--- config.mk ---
export PLATFORM = ihp-sg13g2
export DESIGN_NAME = uart_line_rx_flat
export DESIGN_NICKNAME = d
export VERILOG_FILES = /design/src/rtl/uart_pkg.sv /design/src/rtl/uart_line_rx_if.sv /design/src/rtl/uart_rx_core.sv /design/src/rtl/uart_line_rx.sv /design/src/flat_wrapper.sv
export SDC_FILE = /design/constraint.sdc
export NUM_CORES = 1
export LEC_CHECK = 0
export BUFFER_PORTS_ARGS = -buffer_cell sg13g2_buf_1
export CAP_MARGIN = 20
export CORE_UTILIZATION = 50
export CTS_CLUSTER_SIZE = 6
export DETAILED_ROUTE_END_ITERATION = 10
export GPL_TIMING_DRIVEN = 0
export HOLD_SLACK_MARGIN = 0.06
export PLACE_DENSITY = 0.73
export SYNTH_ARGS = -nofsm -noshare
export SYNTH_HDL_FRONTEND = slang
export SYNTH_SLANG_ARGS = --single-unit
--- constraint.sdc ---
create_clock -name clk -period 1.36 [get_ports clk]
set_input_delay 0.272 -clock clk [delete_from_list [all_inputs] [get_ports clk]]
set_output_delay 0.272 -clock clk [all_outputs]
set_load 0.005 [all_outputs]
--- src/rtl/uart_pkg.sv ---
// Shared types and constants for the UART line receiver.
// Holds the deserializer state encoding and the baud divider rounding helper.
package uart_pkg;

    typedef enum logic [2:0] {
        IDLE,
        START,
        DATA,
        PARITY,
        STOP,
        BREAK
    } rx_state_t;

    localparam logic [7:0] ASCII_CR = 8'h0D;
    localparam logic [7:0] ASCII_LF = 8'h0A;
    localparam int         OVS      = 16;

    // Rounded clocks per oversample tick, never below one.
    function automatic int calc_div(input int clk_hz, input int baud);
        int div;
        div = (clk_hz + (baud * OVS) / 2) / (baud * OVS);
        return (div < 1) ? 1 : div;
    endfunction

endpackage

--- src/rtl/uart_line_rx_if.sv ---
// Consumer-facing bundle of uart_line_rx: byte strobes, held-line status and read port.
// master = receiver side, slave = consumer side.
interface uart_line_rx_if #(
    parameter int LINE_MAX = 16
);
    localparam int LEN_W  = $clog2(LINE_MAX + 1);
    localparam int ADDR_W = $clog2(LINE_MAX);

    logic [7:0]        rx_data;
    logic              rx_valid;
    logic              frame_err;
    logic              line_valid;
    logic [LEN_W-1:0]  line_len;
    logic              line_trunc;
    logic [ADDR_W-1:0] line_rd_addr;
    logic [7:0]        line_rd_data;
    logic              line_ack;
    logic              overrun;

    modport master (
        output rx_data, rx_valid, frame_err, line_valid, line_len,
               line_trunc, line_rd_data, overrun,
        input  line_rd_addr, line_ack
    );

    modport slave (
        input  rx_data, rx_valid, frame_err, line_valid, line_len,
               line_trunc, line_rd_data, overrun,
        output line_rd_addr, line_ack
    );

endinterface

--- src/rtl/uart_rx_core.sv ---
// Synchronizer, oversample tick divider and serial deserializer (8N1).
// Defining UART_RX_PARITY_EN switches the frame to 8E1 with a PARITY state.
module uart_rx_core
    import uart_pkg::*;
#(
    parameter int CLK_HZ = 50_000_000,
    parameter int BAUD   = 115200
) (
    input  logic       clk,
    input  logic       rst_n,
    input  logic       uart_rx_i,
    output logic [7:0] rx_data_o,
    output logic       rx_valid_o,
    output logic       frame_err_o
);

    localparam int DIV   = calc_div(CLK_HZ, BAUD);
    localparam int DIV_W = (DIV > 1) ? $clog2(DIV) : 1;
    localparam int OVS_W = $clog2(OVS);

    localparam logic [DIV_W-1:0] DIV_LAST = DIV_W'(DIV - 1);
    localparam logic [OVS_W-1:0] OVS_HALF = OVS_W'(OVS / 2 - 1);
    localparam logic [OVS_W-1:0] OVS_LAST = OVS_W'(OVS - 1);

    logic [1:0]       sync_q;
    logic             rx_prev_q;
    logic [DIV_W-1:0] div_q;
    logic             rx_s;
    logic             fall;
    logic             tick;

    rx_state_t        state_q, state_d;
    logic [OVS_W-1:0] ovs_q, ovs_d;
    logic [2:0]       bit_q, bit_d;
    logic [7:0]       shift_q, shift_d;
`ifdef UART_RX_PARITY_EN
    logic             par_err_q, par_err_d;
`endif

    logic [7:0]       rx_data_q, rx_data_d;
    logic             rx_valid_q, rx_valid_d;
    logic             frame_err_q, frame_err_d;
    logic             stop_sample;

    assign rx_s = sync_q[1];
    assign fall = rx_prev_q & ~rx_s;
    assign tick = (div_q == DIV_LAST);

    // Synchronizer resets to idle-high so reset release never looks like a start edge.
    always_ff @(posedge clk or negedge rst_n) begin
        if (!rst_n) begin
            sync_q    <= 2'b11;
            rx_prev_q <= 1'b1;
            div_q     <= '0;
        end else begin
            sync_q    <= {sync_q[0], uart_rx_i};
            rx_prev_q <= rx_s;
            div_q     <= tick ? '0 : div_q + DIV_W'(1);
        end
    end

    always_ff @(posedge clk or negedge rst_n) begin
        if (!rst_n) begin
            state_q     <= IDLE;
            ovs_q       <= '0;
            bit_q       <= '0;
            shift_q     <= '0;
`ifdef UART_RX_PARITY_EN
            par_err_q   <= 1'b0;
`endif
            rx_data_q   <= '0;
            rx_valid_q  <= 1'b0;
            frame_err_q <= 1'b0;
        end else begin
            state_q     <= state_d;
            ovs_q       <= ovs_d;
            bit_q       <= bit_d;
            shift_q     <= shift_d;
`ifdef UART_RX_PARITY_EN
            par_err_q   <= par_err_d;
`endif
            rx_data_q   <= rx_data_d;
            rx_valid_q  <= rx_valid_d;
            frame_err_q <= frame_err_d;
        end
    end

    always_comb begin
        state_d = state_q;
        ovs_d   = ovs_q;
        bit_d   = bit_q;
        shift_d = shift_q;
`ifdef UART_RX_PARITY_EN
        par_err_d = par_err_q;
`endif
        case (state_q)
            IDLE: begin
                if (fall) begin
                    state_d = START;
                    ovs_d   = '0;
                end
            end
            START: begin
                // Re-check at mid start bit; a high line here was only a glitch.
                if (tick) begin
                    if (ovs_q == OVS_HALF) begin
                        ovs_d = '0;
                        bit_d = '0;
`ifdef UART_RX_PARITY_EN
                        par_err_d = 1'b0;
`endif
                        state_d = rx_s ? IDLE : DATA;
                    end else begin
                        ovs_d = ovs_q + OVS_W'(1);
                    end
                end
            end
            DATA: begin
                if (tick) begin
                    if (ovs_q == OVS_LAST) begin
                        ovs_d   = '0;
                        shift_d = {rx_s, shift_q[7:1]};
                        bit_d   = bit_q + 3'd1;
                        if (bit_q == 3'd7) begin
`ifdef UART_RX_PARITY_EN
                            state_d = PARITY;
`else
                            state_d = STOP;
`endif
                        end
                    end else begin
                        ovs_d = ovs_q + OVS_W'(1);
                    end
                end
            end
`ifdef UART_RX_PARITY_EN
            PARITY: begin
                if (tick) begin
                    if (ovs_q == OVS_LAST) begin
                        ovs_d     = '0;
                        par_err_d = ^{shift_q, rx_s};
                        state_d   = STOP;
                    end else begin
                        ovs_d = ovs_q + OVS_W'(1);
                    end
                end
            end
`endif
            STOP: begin
                if (tick) begin
                    if (ovs_q == OVS_LAST) begin
                        ovs_d   = '0;
                        state_d = rx_s ? IDLE : BREAK;
                    end else begin
                        ovs_d = ovs_q + OVS_W'(1);
                    end
                end
            end
            BREAK: begin
                if (rx_s) begin
                    state_d = IDLE;
                end
            end
            default: state_d = IDLE;
        endcase
    end

    always_comb begin
        stop_sample = (state_q == STOP) && tick && (ovs_q == OVS_LAST);
`ifdef UART_RX_PARITY_EN
        rx_valid_d  = stop_sample && rx_s && !par_err_q;
        frame_err_d = stop_sample && (!rx_s || par_err_q);
`else
        rx_valid_d  = stop_sample && rx_s;
        frame_err_d = stop_sample && !rx_s;
`endif
        rx_data_d   = rx_valid_d ? shift_q : rx_data_q;
    end

    assign rx_data_o   = rx_data_q;
    assign rx_valid_o  = rx_valid_q;
    assign frame_err_o = frame_err_q;

endmodule

--- src/rtl/uart_line_rx.sv ---
// UART receiver with line assembly: bytes collect into a buffer until CR/LF, then the line is held until acked.
// Build option: UART_RX_PARITY_EN selects 8E1 framing in uart_rx_core.
module uart_line_rx
    import uart_pkg::*;
#(
    parameter int CLK_HZ   = 50_000_000,
    parameter int BAUD     = 115200,
    parameter int LINE_MAX = 16
) (
    input  logic           clk,
    input  logic           rst_n,
    input  logic           uart_rx,
    uart_line_rx_if.master bus
);

    localparam int LEN_W  = $clog2(LINE_MAX + 1);
    localparam int ADDR_W = $clog2(LINE_MAX);
    localparam logic [LEN_W-1:0] LEN_MAX = LEN_W'(LINE_MAX);

    logic [7:0]       rx_data;
    logic             rx_valid;
    logic             frame_err;
    logic             is_term;
    logic             wr_en;
    logic [7:0]       rd_data;
    logic [7:0]       buf_w [LINE_MAX];

    logic             line_valid_q, line_valid_d;
    logic [LEN_W-1:0] len_q, len_d;
    logic             trunc_q, trunc_d;
    logic             overrun_q, overrun_d;

    uart_rx_core #(
        .CLK_HZ (CLK_HZ),
        .BAUD   (BAUD)
    ) u_core (
        .clk         (clk),
        .rst_n       (rst_n),
        .uart_rx_i   (uart_rx),
        .rx_data_o   (rx_data),
        .rx_valid_o  (rx_valid),
        .frame_err_o (frame_err)
    );

    assign is_term = (rx_data == ASCII_CR) || (rx_data == ASCII_LF);

    always_comb begin
        line_valid_d = line_valid_q;
        len_d        = len_q;
        trunc_d      = trunc_q;
        overrun_d    = 1'b0;
        wr_en        = 1'b0;
        if (rx_valid) begin
            if (line_valid_q) begin
                overrun_d = 1'b1;
            end else if (is_term) begin
                // Empty terminators are swallowed so CRLF produces a single line.
                if (len_q != '0) begin
                    line_valid_d = 1'b1;
                end
            end else if (len_q < LEN_MAX) begin
                wr_en = 1'b1;
                len_d = len_q + LEN_W'(1);
            end else begin
                trunc_d = 1'b1;
            end
        end
        if (bus.line_ack && line_valid_q) begin
            line_valid_d = 1'b0;
            len_d        = '0;
            trunc_d      = 1'b0;
        end
    end

    always_ff @(posedge clk or negedge rst_n) begin
        if (!rst_n) begin
            line_valid_q <= 1'b0;
            len_q        <= '0;
            trunc_q      <= 1'b0;
            overrun_q    <= 1'b0;
        end else begin
            line_valid_q <= line_valid_d;
            len_q        <= len_d;
            trunc_q      <= trunc_d;
            overrun_q    <= overrun_d;
        end
    end

    for (genvar gi = 0; gi < LINE_MAX; gi++) begin : g_buf
        logic [7:0] entry_q;

        always_ff @(posedge clk or negedge rst_n) begin
            if (!rst_n) begin
                entry_q <= '0;
            end else if (wr_en && (len_q == LEN_W'(gi))) begin
                entry_q <= rx_data;
            end
        end

        assign buf_w[gi] = entry_q;
    end

    // Explicit mux keeps out-of-range addresses harmless when LINE_MAX is not a power of two.
    always_comb begin
        rd_data = '0;
        for (int i = 0; i < LINE_MAX; i++) begin
            if (bus.line_rd_addr == ADDR_W'(i)) begin
                rd_data = buf_w[i];
            end
        end
    end

    assign bus.rx_data      = rx_data;
    assign bus.rx_valid     = rx_valid;
    assign bus.frame_err    = frame_err;
    assign bus.line_valid   = line_valid_q;
    assign bus.line_len     = len_q;
    assign bus.line_trunc   = trunc_q;
    assign bus.overrun      = overrun_q;
    assign bus.line_rd_data = rd_data;

endmodule

--- src/flat_wrapper.sv ---
// flat-port wrapper written by rule: the top's interface ports become plain ports
module uart_line_rx_flat import uart_pkg::*;
#(
    parameter int CLK_HZ   = 50_000_000,
    parameter int BAUD     = 115200,
    parameter int LINE_MAX = 16
)
  (clk, rst_n, uart_rx, bus_rx_data, bus_rx_valid, bus_frame_err, bus_line_valid, bus_line_len, bus_line_trunc, bus_line_rd_data, bus_overrun, bus_line_rd_addr, bus_line_ack);
  uart_line_rx_if #(.LINE_MAX(LINE_MAX)) bus_i ();
  input  logic clk;
  input  logic rst_n;
  input  logic uart_rx;
  output wire logic [$bits(bus_i.rx_data)-1:0] bus_rx_data;
  output wire logic [$bits(bus_i.rx_valid)-1:0] bus_rx_valid;
  output wire logic [$bits(bus_i.frame_err)-1:0] bus_frame_err;
  output wire logic [$bits(bus_i.line_valid)-1:0] bus_line_valid;
  output wire logic [$bits(bus_i.line_len)-1:0] bus_line_len;
  output wire logic [$bits(bus_i.line_trunc)-1:0] bus_line_trunc;
  output wire logic [$bits(bus_i.line_rd_data)-1:0] bus_line_rd_data;
  output wire logic [$bits(bus_i.overrun)-1:0] bus_overrun;
  input wire logic [$bits(bus_i.line_rd_addr)-1:0] bus_line_rd_addr;
  input wire logic [$bits(bus_i.line_ack)-1:0] bus_line_ack;
  assign bus_rx_data = bus_i.rx_data;
  assign bus_rx_valid = bus_i.rx_valid;
  assign bus_frame_err = bus_i.frame_err;
  assign bus_line_valid = bus_i.line_valid;
  assign bus_line_len = bus_i.line_len;
  assign bus_line_trunc = bus_i.line_trunc;
  assign bus_line_rd_data = bus_i.line_rd_data;
  assign bus_overrun = bus_i.overrun;
  assign bus_i.line_rd_addr = bus_line_rd_addr;
  assign bus_i.line_ack = bus_line_ack;
  uart_line_rx #(.CLK_HZ(CLK_HZ), .BAUD(BAUD), .LINE_MAX(LINE_MAX)) u_core (.clk(clk), .rst_n(rst_n), .uart_rx(uart_rx), .bus(bus_i));
endmodule
==> results of run 1 <==
## state kept, by name (all words and copies together) (netlist names)
register,cells
u_core.u_core.ovs_q,4
u_core.u_core.shift_q,8
u_core.u_core.bit_q,3
u_core.u_core.div_q,5
u_core.u_core.sync_q,2
u_core.g_buf.entry_q,128
u_core.u_core.state_q,3
u_core.bus.overrun,1
u_core.bus.line_len,5
u_core.u_core.rx_valid_o,1
u_core.u_core.frame_err_o,1
u_core.bus.line_valid,1
u_core.u_core.rx_prev_q,1
u_core.bus.line_trunc,1
u_core.u_core.rx_data_o,8
## worst max-delay path by stage
| stage | from | end | slack, ns | cells past startpoint |
|---|---|---|---|---|
| after floorplan | bus_line_rd_addr[1] | bus_line_rd_data[5] | 0.05 | 5 |
| after global placement | rst_n | u_core.g_buf[10].entry_q[7]$_DFFE_PN0P_ | -3.06 | 1 |
| after detailed placement | bus_line_rd_addr[0] | bus_line_rd_data[1] | -0.92 | 11 |
| after CTS | u_core.g_buf[7].entry_q[1]$_DFFE_PN0P_ | bus_line_rd_data[1] | -0.26 | 6 |
| after global routing | u_core.g_buf[7].entry_q[1]$_DFFE_PN0P_ | bus_line_rd_data[1] | -0.37 | 6 |
| final | u_core.g_buf[7].entry_q[1]$_DFFE_PN0P_ | bus_line_rd_data[1] | -0.29 | 6 |
## placed cells by master, fill, tap and decap left out, types with 26 or more instances in the layout
master,Yosys,routed
sg13g2_buf_16,1,41
sg13g2_mux2_1,169,169
sg13g2_buf_1,25,120
sg13g2_dfrbpq_1,172,162
sg13g2_nand3_1,51,51
sg13g2_inv_1,20,29
sg13g2_o21ai_1,35,35
sg13g2_buf_2,16,26
sg13g2_a22oi_1,32,32
sg13g2_buf_8,13,75
## final cells by class
type	count	area, µm²
buffer	54	1050
clock buffer	49	1500
clock inverter	12	65.3
fill	1300	10700
inverter	20	129
multi-input combinational	468	6140
sequential	172	8440
timing repair buffer	168	2320
## cell families after synthesis
family,synth area share (%)
AOI/OAI and AO/OA,7.66
xor gates and xnor gates,0.566
buffers and inverters,6.06
DFF,54.8
muxes,20.2
and+or+nand+nor,10.7
## report_power, final
part / switching (µW) / internal, µW
Sequential: 26.8 / 6880
Clock: 1680 / 3520
Combinational: 396 / 322
## metrics by stage
stage	power, µW	setup slack (ns)
2_1_floorplan	7230	0.0534
3_3_place_gp	7470	-3.06
3_5_place_dp	7460	-0.916
4_1_cts	12800	-0.255
5_1_grt	13100	-0.368
6_report	12800	-0.288
## layer usage
layer	up-vias	routed length [µm]	track usage, %
Metal2	3333	18200	27.5
Metal3	338	15900	17.5
Metal4	5	2290	0.370
Metal5	-	33	0
Metal1	3197	-	-
## timing repair
item,4_1_cts,5_1_grt
hold buffers,2,0
pin swaps,33,26
setup buffers,47,18
endpoints found under the hold margin,2,0
resized for setup,186,30
setup endpoints to repair,158,155
==> results_tabular.tex, run 1 <==
\begin{tabular}{lr}
\hline
Metric & Value \\
\hline
\multicolumn{2}{l}{\textbf{Placed design}} \\
\quad Routability-driven placement congestion ratio & 0.510 \\
\quad Cell count after placement & 829 \\
\quad Half-perimeter wire length after placement & between 20000 and 25000 µm \\
\quad Placed cell areas & 16100 µm² \\
\quad IO Port Bufs & 32 \\
\multicolumn{2}{l}{\textbf{Drt}} \\
\quad First DRT Iteration DRCs & about 700 \\
\quad DRC violation count after routing & 0 \\
\quad Count of vias placed by the detailed router & 6873 \\
\quad Routed wire per std cell & 38.6 µm \\
\quad Overall routed net length & 36400 µm \\
\quad Via density per instance & 7.29 \\
\quad DRT Pass-1 Iters & 4 \\
\quad Remaining number of nets flagged by the antenna check after routing & 0 \\
\multicolumn{2}{l}{\textbf{Die}} \\
\quad Die height & 210 µm \\
\quad FP Rows & 46 \\
\quad Tapcells inserted & 0 \\
\quad Width of the die & 210 µm \\
\quad Area of the die & 44300 µm² \\
\quad Core area & 30400 µm² \\
\quad Io pins & 34 \\
\quad Starting Density & 50.6\% \\
\multicolumn{2}{l}{\textbf{CTS}} \\
\quad Clock tree from TritonCTS & built \\
\quad Clk buf depth & 3 \\
\quad Buffer type at the clock tree root & sg13g2\_buf\_8 \\
\quad CTS H-Tree Depth & 5 \\
\quad Clock latency on the worst-skew pair & 0.37 ns \\
\quad Clk sink count & 172 \\
\quad Clock buffers created by TritonCTS & 49 \\
\quad Register clock-pin slew on the reported worst setup and hold paths & roughly 0.03 ns \\
\multicolumn{2}{l}{\textbf{Logic synthesis}} \\
\quad Count leader, synth & sg13g2\_dfrbpq\_1 \\
\quad Share of the synthesized area in the top cell type & 54.8\% \\
\quad Largest cells by area after synthesis & sg13g2\_dfrbpq\_1 (55\%), sg13g2\_mux2\_1 (20\%), sg13g2\_nand3\_1 (3.0\%), sg13g2\_a22oi\_1 (2.3\%), sg13g2\_o21ai\_1 (2.1\%) \\
\quad Flip-flop and latch count after synthesis & 172 \\
\quad Number of library cell types mapped by synthesis & 34 \\
\quad Number of cells produced by synthesis & 725 \\
\quad Warnings from Yosys & 1 \\
\quad Part of the Yosys area used for sequential elements & 54.8\% \\
\quad Cell area after synthesis & 15400 µm² \\
\quad Cell taking the most area after synthesis & sg13g2\_dfrbpq\_1 \\
\quad Avg Synthesized Cell Area & 21.2 µm² \\
\quad Post-synth net total & 733 \\
\quad Most used flip-flop cell after synthesis & sg13g2\_dfrbpq\_1 \\
\quad List of most frequent post-synthesis cells & sg13g2\_dfrbpq\_1 (172), sg13g2\_mux2\_1 (169), sg13g2\_nand3\_1 (51), sg13g2\_o21ai\_1 (35), sg13g2\_a22oi\_1 (32) \\
\multicolumn{2}{l}{\textbf{Timing}} \\
\quad Worst-case clock skew & between 0.01 and 0.015 ns \\
\quad RSZ-0062 raised after global routing & yes \\
\quad Number of endpoints failing setup at the final stage & 8 \\
\quad Final period utilization & 121\% \\
\quad Slew at the pin with the worst max-slew slack & 0.327 ns \\
\quad Pins over their fanout limit & 1 \\
\quad Post-Route Setup TNS & -1.55 ns \\
\quad Final max-slew violation count & 0 \\
\quad Slew headroom & 87.0\% \\
\quad Clock period minus worst slack & 1.65 ns \\
\quad Hold WS & 0.190 ns \\
\quad Worst path setup slack after routing & -0.288 ns \\
\quad Total count of hold-check failures in the final report & 0 \\
\quad FMAX & between 0.6 and 0.7 GHz \\
\multicolumn{2}{l}{\textbf{Critical path}} \\
\quad Reg-to-reg critical path endpoint & u\_core.g\_buf[14].entry\_q[2]\$\_DFFE\_PN0P\_ \\
\quad FF-to-FF setup slack & 0.02 ns \\
\quad Series of cell instances along the critical path & mux2\_1 > a221oi\_1 > a21oi\_1 > o21ai\_1 > nand4\_1 > buf\_2 \\
\quad Worst path arrival time & 1.38 ns \\
\quad Endpoint required time on the critical path & 1.09 ns \\
\quad Depth of the worst register-to-register path & 10 \\
\quad Slowest stage cell on the critical path & sg13g2\_dfrbpq\_2 \\
\quad Buffer and inverter count on the worst path & 1 \\
\quad Class of the most critical setup path & reg -> out \\
\quad Worst setup EP type & output port \\
\quad Top fanout value on the critical path & 2 \\
\quad Delay contributed by the slowest stage of the critical path & 0.19 ns \\
\quad Nature of the critical path startpoint & flop \\
\quad Cell type group with the largest total delay on the critical path & compound AO/OA/AOI/OAI gates \\
\quad Crit Reg-Reg Startpoint & u\_core.u\_core.rx\_data\_o[2]\$\_DFFE\_PN0P\_ \\
\multicolumn{2}{l}{\textbf{Outcome}} \\
\quad Violated checks & fanout limit, setup timing \\
\quad Status & finished, violations left \\
\multicolumn{2}{l}{\textbf{Global routing}} \\
\quad Vias in the first global route & between 7k and 8k \\
\quad GRT Overall Usage & 11.1\% \\
\quad Maximum number of pins on one net before global-route repair & 17 \\
\quad Overflow left after global routing & 0 \\
\quad Antenna violations before repair & 0 \\
\quad Wire length of the first global-routing pass & 54700 µm \\
\multicolumn{2}{l}{\textbf{Layout}} \\
\quad Synth-to-Final Area Change & 27.8\% \\
\quad Non-filler cells, final & 943 \\
\quad Fin util & 64.7\% \\
\quad Final \#Nets & around 940 \\
\quad Count of antenna diodes in the layout & 0 \\
\quad Area of all placed cells without fillers & 19700 µm² \\
\quad Ratio of cells with drive above 1 in the final layout & a little over a fifth \\
\multicolumn{2}{l}{\textbf{Hold path}} \\
\quad Endpoint of the worst hold-timing path & u\_core.u\_core.sync\_q[1]\$\_DFF\_PN1\_ \\
\quad WHS Path Cells & 0 \\
\quad Start point of the worst min-delay path & u\_core.u\_core.sync\_q[0]\$\_DFF\_PN1\_ \\
\quad Min-delay worst type & reg -> reg \\
\multicolumn{2}{l}{\textbf{Pwr}} \\
\quad Power per cell area & 653 nW/µm² \\
\quad Static leakage & 0.869 µW \\
\quad Maximum vdd drop & $\sim$4800 µV \\
\multicolumn{2}{l}{\textbf{Run}} \\
\quad Number of maximum-capacitance constraint violations & 0 \\
\hline
\end{tabular}
Power figures use the tool's default switching activity.
==> run 2, diff against run 1 <==
--- a/config.mk
+++ b/config.mk
@@ -7,12 +7,12 @@
 export LEC_CHECK = 0
 export BUFFER_PORTS_ARGS = -buffer_cell sg13g2_buf_1
 export CAP_MARGIN = 20
-export CORE_UTILIZATION = 50
+export CORE_UTILIZATION = 45
 export CTS_CLUSTER_SIZE = 6
 export DETAILED_ROUTE_END_ITERATION = 10
 export GPL_TIMING_DRIVEN = 0
 export HOLD_SLACK_MARGIN = 0.06
-export PLACE_DENSITY = 0.73
+export PLACE_DENSITY = 0.67
 export SYNTH_ARGS = -nofsm -noshare
 export SYNTH_HDL_FRONTEND = slang
 export SYNTH_SLANG_ARGS = --single-unit
==> constraint.sdc (replaced) <==
create_clock -name clk -period 1.7 [get_ports clk]
set_input_delay 0.34 -clock clk [delete_from_list [all_inputs] [get_ports clk]]
set_output_delay 0.34 -clock clk [all_outputs]
set_load 0.005 [all_outputs]
==> results_tabular.tex, run 2 (synthesis results as in run 1) <==
\begin{tabular}{lr}
\hline
Metric & Value \\
\hline
\multicolumn{2}{l}{\textbf{Global routing}} \\
\quad Maximum number of pins on one net before global-route repair & 17 (unchanged) \\
\quad Antenna violations before repair & 0 (unchanged) \\
\quad Vias in the first global route & 6724 (-4.1\%) \\
\quad Overflow left after global routing & 0 (unchanged) \\
\quad Wire length of the first global-routing pass & 52200 µm (-4.6\%) \\
\quad GRT Overall Usage & 9.74\% (-1.3 points) \\
\multicolumn{2}{l}{\textbf{Critical path}} \\
\quad Cell repeated most along the worst path & sg13g2\_buf\_1 \\
\quad Worst path arrival time & 1.33 ns (-0.05 ns) \\
\quad Endpoint required time on the critical path & 1.36 ns (+0.27 ns) \\
\quad Nature of the critical path startpoint & input pin \\
\quad Slowest stage cell on the critical path & sg13g2\_a221oi\_1 \\
\quad Worst setup EP type & output port \\
\quad Delay contributed by the slowest stage of the critical path & 0.20 ns (about the same) \\
\quad Depth of the worst register-to-register path & 11 (+1) \\
\quad Class of the most critical setup path & in -> out \\
\quad Top fanout value on the critical path & 5 (+3) \\
\quad Series of cell instances along the critical path & buf\_16 > buf\_16 > buf\_1 > nor2b\_2 > buf\_1 > a221oi\_1 > a21oi\_1 > mux2\_1 > or3\_1 > buf\_1 \\
\multicolumn{2}{l}{\textbf{CTS}} \\
\quad Clock buffers created by TritonCTS & 49 (unchanged) \\
\quad Clock latency on the worst-skew pair & 0.38 ns (about the same) \\
\quad Buffer type at the clock tree root & sg13g2\_buf\_8 \\
\quad Clock tree from TritonCTS & built \\
\quad Clk buf depth & 3 (unchanged) \\
\quad CTS H-Tree Depth & 5 (unchanged) \\
\quad Register clock-pin slew on the reported worst setup and hold paths & 0.03 ns (about the same) \\
\quad Clk sink count & 172 (unchanged) \\
\multicolumn{2}{l}{\textbf{Run}} \\
\quad Number of maximum-capacitance constraint violations & 0 (unchanged) \\
\multicolumn{2}{l}{\textbf{Layout}} \\
\quad Register containing the most flip-flops in the final layout & u\_core.g\_buf.entry\_q \\
\quad Number of flip-flops in the largest register & 128 (unchanged) \\
\quad Leading cell types in the layout, fill and taps excluded & sg13g2\_dfrbpq\_1 (171), sg13g2\_mux2\_1 (169), sg13g2\_buf\_1 (116), sg13g2\_buf\_8 (60), sg13g2\_nand3\_1 (51) \\
\quad Count of antenna diodes in the layout & 0 (unchanged) \\
\quad Final \#Nets & 923 (-1.9\%) \\
\quad Ratio of cells with drive above 1 in the final layout & 17.9\% (-2.9 points) \\
\quad Count of filler cells inserted in the layout & 1662 (+28\%) \\
\quad Synth-to-Final Area Change & 22.8\% \\
\quad Non-filler cells, final & 925 (-1.9\%) \\
\quad Most common library cell in the layout ignoring fill and taps & sg13g2\_dfrbpq\_1 \\
\multicolumn{2}{l}{\textbf{Die}} \\
\quad Starting Density & 46.0\% (-4.6 points) \\
\quad Core area & 33400 µm² (+10\%) \\
\quad Die height & 220 µm (+4.5\%) \\
\quad Area of the die & 48300 µm² (+9.2\%) \\
\quad Width of the die & 220 µm (+4.5\%) \\
\quad FP Rows & 48 (+4.3\%) \\
\quad Tapcells inserted & 0 (unchanged) \\
\quad Io pins & 34 (unchanged) \\
\multicolumn{2}{l}{\textbf{Drt}} \\
\quad First DRT Iteration DRCs & 518 (-26\%) \\
\quad Count of vias placed by the detailed router & 6725 (-2.2\%) \\
\quad Overall routed net length & 35700 µm (-1.9\%) \\
\quad DRC violation count after routing & 0 (unchanged) \\
\quad Remaining number of nets flagged by the antenna check after routing & 0 (unchanged) \\
\quad Via density per instance & 7.27 (-0.25\%) \\
\quad Routed wire per std cell & 38.6 µm (about the same) \\
\quad DRT Pass-1 Iters & 5 (+1) \\
\multicolumn{2}{l}{\textbf{Pwr}} \\
\quad Switching power of the nets & 1700 µW (-19\%) \\
\quad Internal power contribution & 8540 µW (-20\%) \\
\quad Static leakage & 1.07 µW (+23\%) \\
\quad Combinational Power Share & 5.2\% (-0.4 points) \\
\quad Sequential cell fraction of total power & 53.9\% (about the same) \\
\quad Sw frac & 16.6\% (+0.24 points) \\
\quad Maximum vdd drop & 13800 µV (+190\%) \\
\quad Clock group share of total power & 40.9\% (+0.4 points) \\
\quad Power per cell area & 542 nW/µm² (-17\%) \\
\multicolumn{2}{l}{\textbf{Placed design}} \\
\quad Routability-driven placement congestion ratio & 0.492 (-3.6\%) \\
\quad Half-perimeter wire length after placement & 24800 µm (+0.90\%) \\
\quad IO Port Bufs & 32 (unchanged) \\
\quad Cell count after placement & 829 (unchanged) \\
\multicolumn{2}{l}{\textbf{Timing}} \\
\quad Final max-slew violation count & 0 (unchanged) \\
\quad Slew headroom & 83.5\% (-3.5 points) \\
\quad FMAX & $\sim$0.60 GHz \\
\quad Worst-case clock skew & 0.00921 ns (-0.000989 ns) \\
\quad Total count of hold-check failures in the final report & 0 (unchanged) \\
\quad Number of endpoints failing setup at the final stage & 0 (-8) \\
\quad RSZ-0062 raised after global routing & yes \\
\quad Clock period minus worst slack & 1.67 ns \\
\quad Hold WS & 0.152 ns (-0.0377 ns) \\
\quad Pins over their fanout limit & 1 (unchanged) \\
\quad Final period utilization & 98.4\% \\
\quad Slew at the pin with the worst max-slew slack & 0.414 ns (+0.0867 ns) \\
\multicolumn{2}{l}{\textbf{Hold path}} \\
\quad Min-delay worst type & in -> reg \\
\quad WHS Path Cells & 2 (+2) \\
\multicolumn{2}{l}{\textbf{Outcome}} \\
\quad Violated checks & fanout limit \\
\quad Status & finished, violations left \\
\hline
\end{tabular}
[run 2: changes by cell type in the layout (fill, tap and decap cells not counted), moves of 4 or more]
cell,delta
sg13g2_buf_8,-15
sg13g2_nor2b_1,+5
sg13g2_nor2b_2,-5
sg13g2_buf_4,+11
sg13g2_buf_1,-4
sg13g2_dfrbpq_1,+9
sg13g2_buf_16,-10
sg13g2_dfrbpq_2,-9
[run 2: final cells by class]
cell class / count / area [µm²] / share of cell area [%]
inverters: 20 / 118 / 0.624
plain buffers: 62 / 1040 / 5.48
multi-input cells: 468 / 6100 / 32.3
flip-flops and latches: 172 / 8430 / 44.6
clock inverters: 12 / 65.3 / 0.346
repair buffers: 142 / 1650 / 8.71
clock buffers: 49 / 1500 / 7.96
[run 2: timing repair]
item                                    in CTS  in global routing
endpoints found under the setup margin     115                 91
pin swaps                                    8                 19
hold buffers                                 1                  0
setup buffers                                9                 28
hold endpoints to repair                     1                  0
resized for setup                           93                 42
[run 2: through the flow]
step | cell area [µm²] | setup WS, ns | util (%) | TNS (ns) | total power, µW
floorplan | 15400 | 0.257 | - | 0 | 5780
global placement | 15600 | -2.82 | 46.7 | -480.17 | 5980
detailed placement | 16100 | -0.755 | 48.3 | -21.51 | 5970
CTS | 18300 | -0.00523 | 54.7 | -0.00541 | 10200
global route | 18900 | -0.0696 | 56.5 | -0.226 | 10500
finish | 18900 | 0.0274 | 56.5 | 0 | 10200
[run 2: worst paths after layout]
check / to / slack, ns / start
worst max-delay path: bus_line_rd_data[5] / 0.03 / bus_line_rd_addr[0]
worst min-delay path: u_core.bus.line_len[4]$_DFFE_PN0P_ / 0.15 / bus_line_ack
worst max register to register: u_core.g_buf[1].entry_q[6]$_DFFE_PN0P_ / 0.09 / u_core.u_core.rx_data_o[3]$_DFFE_PN0P_
worst min register to register: u_core.u_core.sync_q[1]$_DFF_PN1_ / 0.20 / u_core.u_core.sync_q[0]$_DFF_PN1_
max in group asynchronous: u_core.g_buf[6].entry_q[3]$_DFFE_PN0P_ / 0.46 / rst_n
min in group asynchronous: u_core.u_core.rx_data_o[5]$_DFFE_PN0P_ / 0.47 / rst_n
[run 2: routing by layer]
layer   GRT usage [%]  wire length (µm)
Metal2           23.0             17100
Metal3           16.4             16400
Metal4          0.146              2120
Metal5              0                78
[run 2: critical path, delay by kind of cell]
kind            cells  cell delay (ns)
mux                 1             0.13
compound gates      2             0.27
simple gates        2             0.24
buf+inv             5             0.36
[run 2: power groups by stage]
stage               Sequential [µW]  Combinational (µW)  Clock, µW
global route                   5520                 572       4370
floorplan                      5570                 215          0
CTS                            5520                 467       4180
global placement               5630                 352          0
detailed placement             5570                 400          0
finish                         5520                 537       4190
==> run 3, diff against run 2 <==
--- a/config.mk
+++ b/config.mk
@@ -7,10 +7,11 @@
 export LEC_CHECK = 0
 export BUFFER_PORTS_ARGS = -buffer_cell sg13g2_buf_1
 export CAP_MARGIN = 20
+export CORE_MARGIN = 24
 export CORE_UTILIZATION = 45
 export CTS_CLUSTER_SIZE = 6
 export DETAILED_ROUTE_END_ITERATION = 10
-export GPL_TIMING_DRIVEN = 0
+export GPL_TIMING_DRIVEN = 1
 export HOLD_SLACK_MARGIN = 0.06
 export PLACE_DENSITY = 0.67
 export SYNTH_ARGS = -nofsm -noshare
==> constraint.sdc (replaced) <==
create_clock -name clk -period 1.9 [get_ports clk]
set_input_delay 0.38 -clock clk [delete_from_list [all_inputs] [get_ports clk]]
set_output_delay 0.38 -clock clk [all_outputs]
set_load 0.005 [all_outputs]
==> results_tabular.tex, run 3 (synthesis results as in run 1) <==
\begin{tabular}{lr}
\hline
Metric & Value \\
\hline
\multicolumn{2}{l}{\textbf{Global routing}} \\
\quad Antenna violations before repair & 0 (unchanged) \\
\quad GRT Overall Usage & 7.52\% (-2.2 points) \\
\quad Overflow left after global routing & 0 (unchanged) \\
\quad Vias in the first global route & 6512 (-3.2\%) \\
\quad Maximum number of pins on one net before global-route repair & 17 (unchanged) \\
\quad Wire length of the first global-routing pass & 46700 µm (-11\%) \\
\multicolumn{2}{l}{\textbf{Die}} \\
\quad FP Rows & 48 (unchanged) \\
\quad Starting Density & 45.9\% (-0.12 points) \\
\quad Area of the die & 54200 µm² (+12\%) \\
\quad Tapcells inserted & 0 (unchanged) \\
\quad Die height & 233 µm (+5.9\%) \\
\quad Width of the die & 233 µm (+5.9\%) \\
\quad Io pins & 34 (unchanged) \\
\quad Core area & 33500 µm² (+0.26\%) \\
\multicolumn{2}{l}{\textbf{Drt}} \\
\quad Count of vias placed by the detailed router & 6207 (-7.7\%) \\
\quad DRT Pass-1 Iters & 5 (unchanged) \\
\quad DRC violation count after routing & 0 (unchanged) \\
\quad First DRT Iteration DRCs & 358 (-31\%) \\
\quad Overall routed net length & 30800 µm (-14\%) \\
\quad Remaining number of nets flagged by the antenna check after routing & 0 (unchanged) \\
\quad Routed wire per std cell & 35.2 µm (-8.9\%) \\
\quad Via density per instance & 7.08 (-2.7\%) \\
\multicolumn{2}{l}{\textbf{Timing}} \\
\quad FMAX & 0.547 GHz \\
\quad Slew at the pin with the worst max-slew slack & 0.827 ns (+0.413 ns) \\
\quad Slew headroom & 67.0\% (-16 points) \\
\quad Total count of hold-check failures in the final report & 0 (unchanged) \\
\quad Final max-slew violation count & 0 (unchanged) \\
\quad Worst-case clock skew & 0.00873 ns (-0.000482 ns) \\
\quad Number of endpoints failing setup at the final stage & 0 (unchanged) \\
\quad RSZ-0062 raised after global routing & yes \\
\quad Clock period minus worst slack & around 1.8 ns \\
\quad Worst path setup slack after routing & 0.0731 ns (+0.0458 ns) \\
\quad Pins over their fanout limit & 1 (unchanged) \\
\quad Final period utilization & between 90\% and 100\% \\
\multicolumn{2}{l}{\textbf{Layout}} \\
\quad Final \#Nets & 875 (-5.2\%) \\
\quad Count of antenna diodes in the layout & 0 (unchanged) \\
\quad Leading cell types in the layout, fill and taps excluded & sg13g2\_dfrbpq\_1 (172), sg13g2\_mux2\_1 (169), sg13g2\_buf\_1 (133), sg13g2\_nand3\_1 (51), sg13g2\_buf\_8 (36) \\
\quad Synth-to-Final Area Change & 13.0\% \\
\quad Ratio of cells with drive above 1 in the final layout & 9.24\% (-8.7 points) \\
\quad Number of flip-flops in the largest register & 128 (unchanged) \\
\quad Register containing the most flip-flops in the final layout & u\_core.g\_buf.entry\_q \\
\quad Most common library cell in the layout ignoring fill and taps & sg13g2\_dfrbpq\_1 \\
\quad Fin util & 51.8\% (-4.7 points) \\
\multicolumn{2}{l}{\textbf{CTS}} \\
\quad Clock buffers created by TritonCTS & 49 (unchanged) \\
\quad Clock latency on the worst-skew pair & 0.38 ns (about the same) \\
\quad Register clock-pin slew on the reported worst setup and hold paths & 0.02 ns (about the same) \\
\quad Buffer type at the clock tree root & sg13g2\_buf\_8 \\
\quad Clk sink count & 172 (unchanged) \\
\quad Clk buf depth & 3 (unchanged) \\
\quad CTS H-Tree Depth & 5 (unchanged) \\
\quad Clock tree from TritonCTS & built \\
\multicolumn{2}{l}{\textbf{Critical path}} \\
\quad Worst setup EP type & output port \\
\quad Endpoint required time on the critical path & 1.52 ns (+0.16 ns) \\
\quad Depth of the worst register-to-register path & 4 (-7) \\
\quad Nature of the critical path startpoint & input pin \\
\quad Worst path arrival time & 1.45 ns (+0.12 ns) \\
\quad Class of the most critical setup path & in -> out \\
\quad Top fanout value on the critical path & 6 (+1) \\
\multicolumn{2}{l}{\textbf{Hold path}} \\
\quad Min-delay worst type & in -> reg \\
\quad WHS Path Cells & 2 (unchanged) \\
\multicolumn{2}{l}{\textbf{Placed design}} \\
\quad IO Port Bufs & 33 (+3.1\%) \\
\quad Setup WS pre-CTS & 0.0157 ns (+0.771 ns) \\
\quad Routability-driven placement congestion ratio & 0.520 (+5.8\%) \\
\quad Half-perimeter wire length after placement & 23000 µm (-7.5\%) \\
\multicolumn{2}{l}{\textbf{Pwr}} \\
\quad Static leakage & 1.13 µW (+5.0\%) \\
\quad Total chip power & 9010 µW (-12\%) \\
\quad Maximum vdd drop & 5170 µV (-62\%) \\
\quad Power per cell area & 518 nW/µm² (-4.5\%) \\
\multicolumn{2}{l}{\textbf{Outcome}} \\
\quad Status & finished, violations left \\
\quad Violated checks & fanout limit \\
\multicolumn{2}{l}{\textbf{Run}} \\
\quad Number of maximum-capacitance constraint violations & 0 (unchanged) \\
\hline
\end{tabular}
run 3: cell types whose count changed in the layout (fill, tap and decap cells not counted), sizes merged:
cell / change
dlygate4sd3: -1
buf: -47
run 3: path summary, 6_finish.rpt:
path | startpoint | end | slack [ns]
setup / recovery | bus_line_rd_addr[1] | bus_line_rd_data[2] | 0.07
hold / removal | uart_rx | u_core.u_core.sync_q[0]$_DFF_PN1_ | 0.12
setup reg to reg | u_core.bus.line_len[0]$_DFFE_PN0P_ | u_core.g_buf[9].entry_q[3]$_DFFE_PN0P_ | 0.10
hold reg to reg | u_core.u_core.sync_q[0]$_DFF_PN1_ | u_core.u_core.sync_q[1]$_DFF_PN1_ | 0.19
max in group asynchronous | rst_n | u_core.g_buf[2].entry_q[7]$_DFFE_PN0P_ | 0.97
min in group asynchronous | rst_n | u_core.u_core.ovs_q[2]$_DFFE_PN0P_ | 0.51
run 3: per-layer routing:
layer / wire, µm / share of wire (%) / track usage [%]
Metal2: 15400 / 50 / 17.8
Metal5: 4 / 0.013 / 0
Metal4: 1330 / 4.3 / 0.305
Metal3: 14100 / 46 / 12.6
run 3: metrics by stage:
step | hold slack [ns] | instances | setup TNS (ns) | instance area, µm²
6_report | 0.123 | 877 | 0 | 17400
4_1_cts | 0.113 | 875 | 0 | 17300
3_5_place_dp | 0.186 | 814 | 0 | 15800
3_3_place_gp | 0.192 | 814 | 0 | 15800
2_1_floorplan | 0.184 | 725 | 0 | 15400
5_1_grt | 0.107 | 877 | -0.00344 | 17400
run 3: timing repair:
action,CTS,global route
hold buffers,0,0
resized for setup,0,3
endpoints found under the setup margin,0,18
setup buffers,0,2
run 3: area by class of cell:
| class | instances | area [µm²] |
|---|---|---|
| Multi-Input combinational cell | 468 | 6030 |
| Clock buffer | 49 | 1500 |
| Sequential cell | 172 | 8430 |
| Inverter | 20 | 109 |
| Fill cell | 1782 | 16100 |
| Clock inverter | 12 | 65.3 |
| Timing Repair Buffer | 156 | 1250 |
run 3: power by group:
group | switching, µW | internal (µW)
logic | 221 | 121
clock network | 1190 | 2520
registers | 29.8 | 4930
run 3: critical path, stage by stage:
cell and delay [ns]:
sg13g2_buf_1 0.14, sg13g2_buf_1 0.17, sg13g2_and2_1 0.22, sg13g2_a22oi_1 0.12, sg13g2_o21ai_1 0.11, sg13g2_a221oi_1 0.09
sg13g2_o21ai_1 0.09, sg13g2_buf_1 0.12
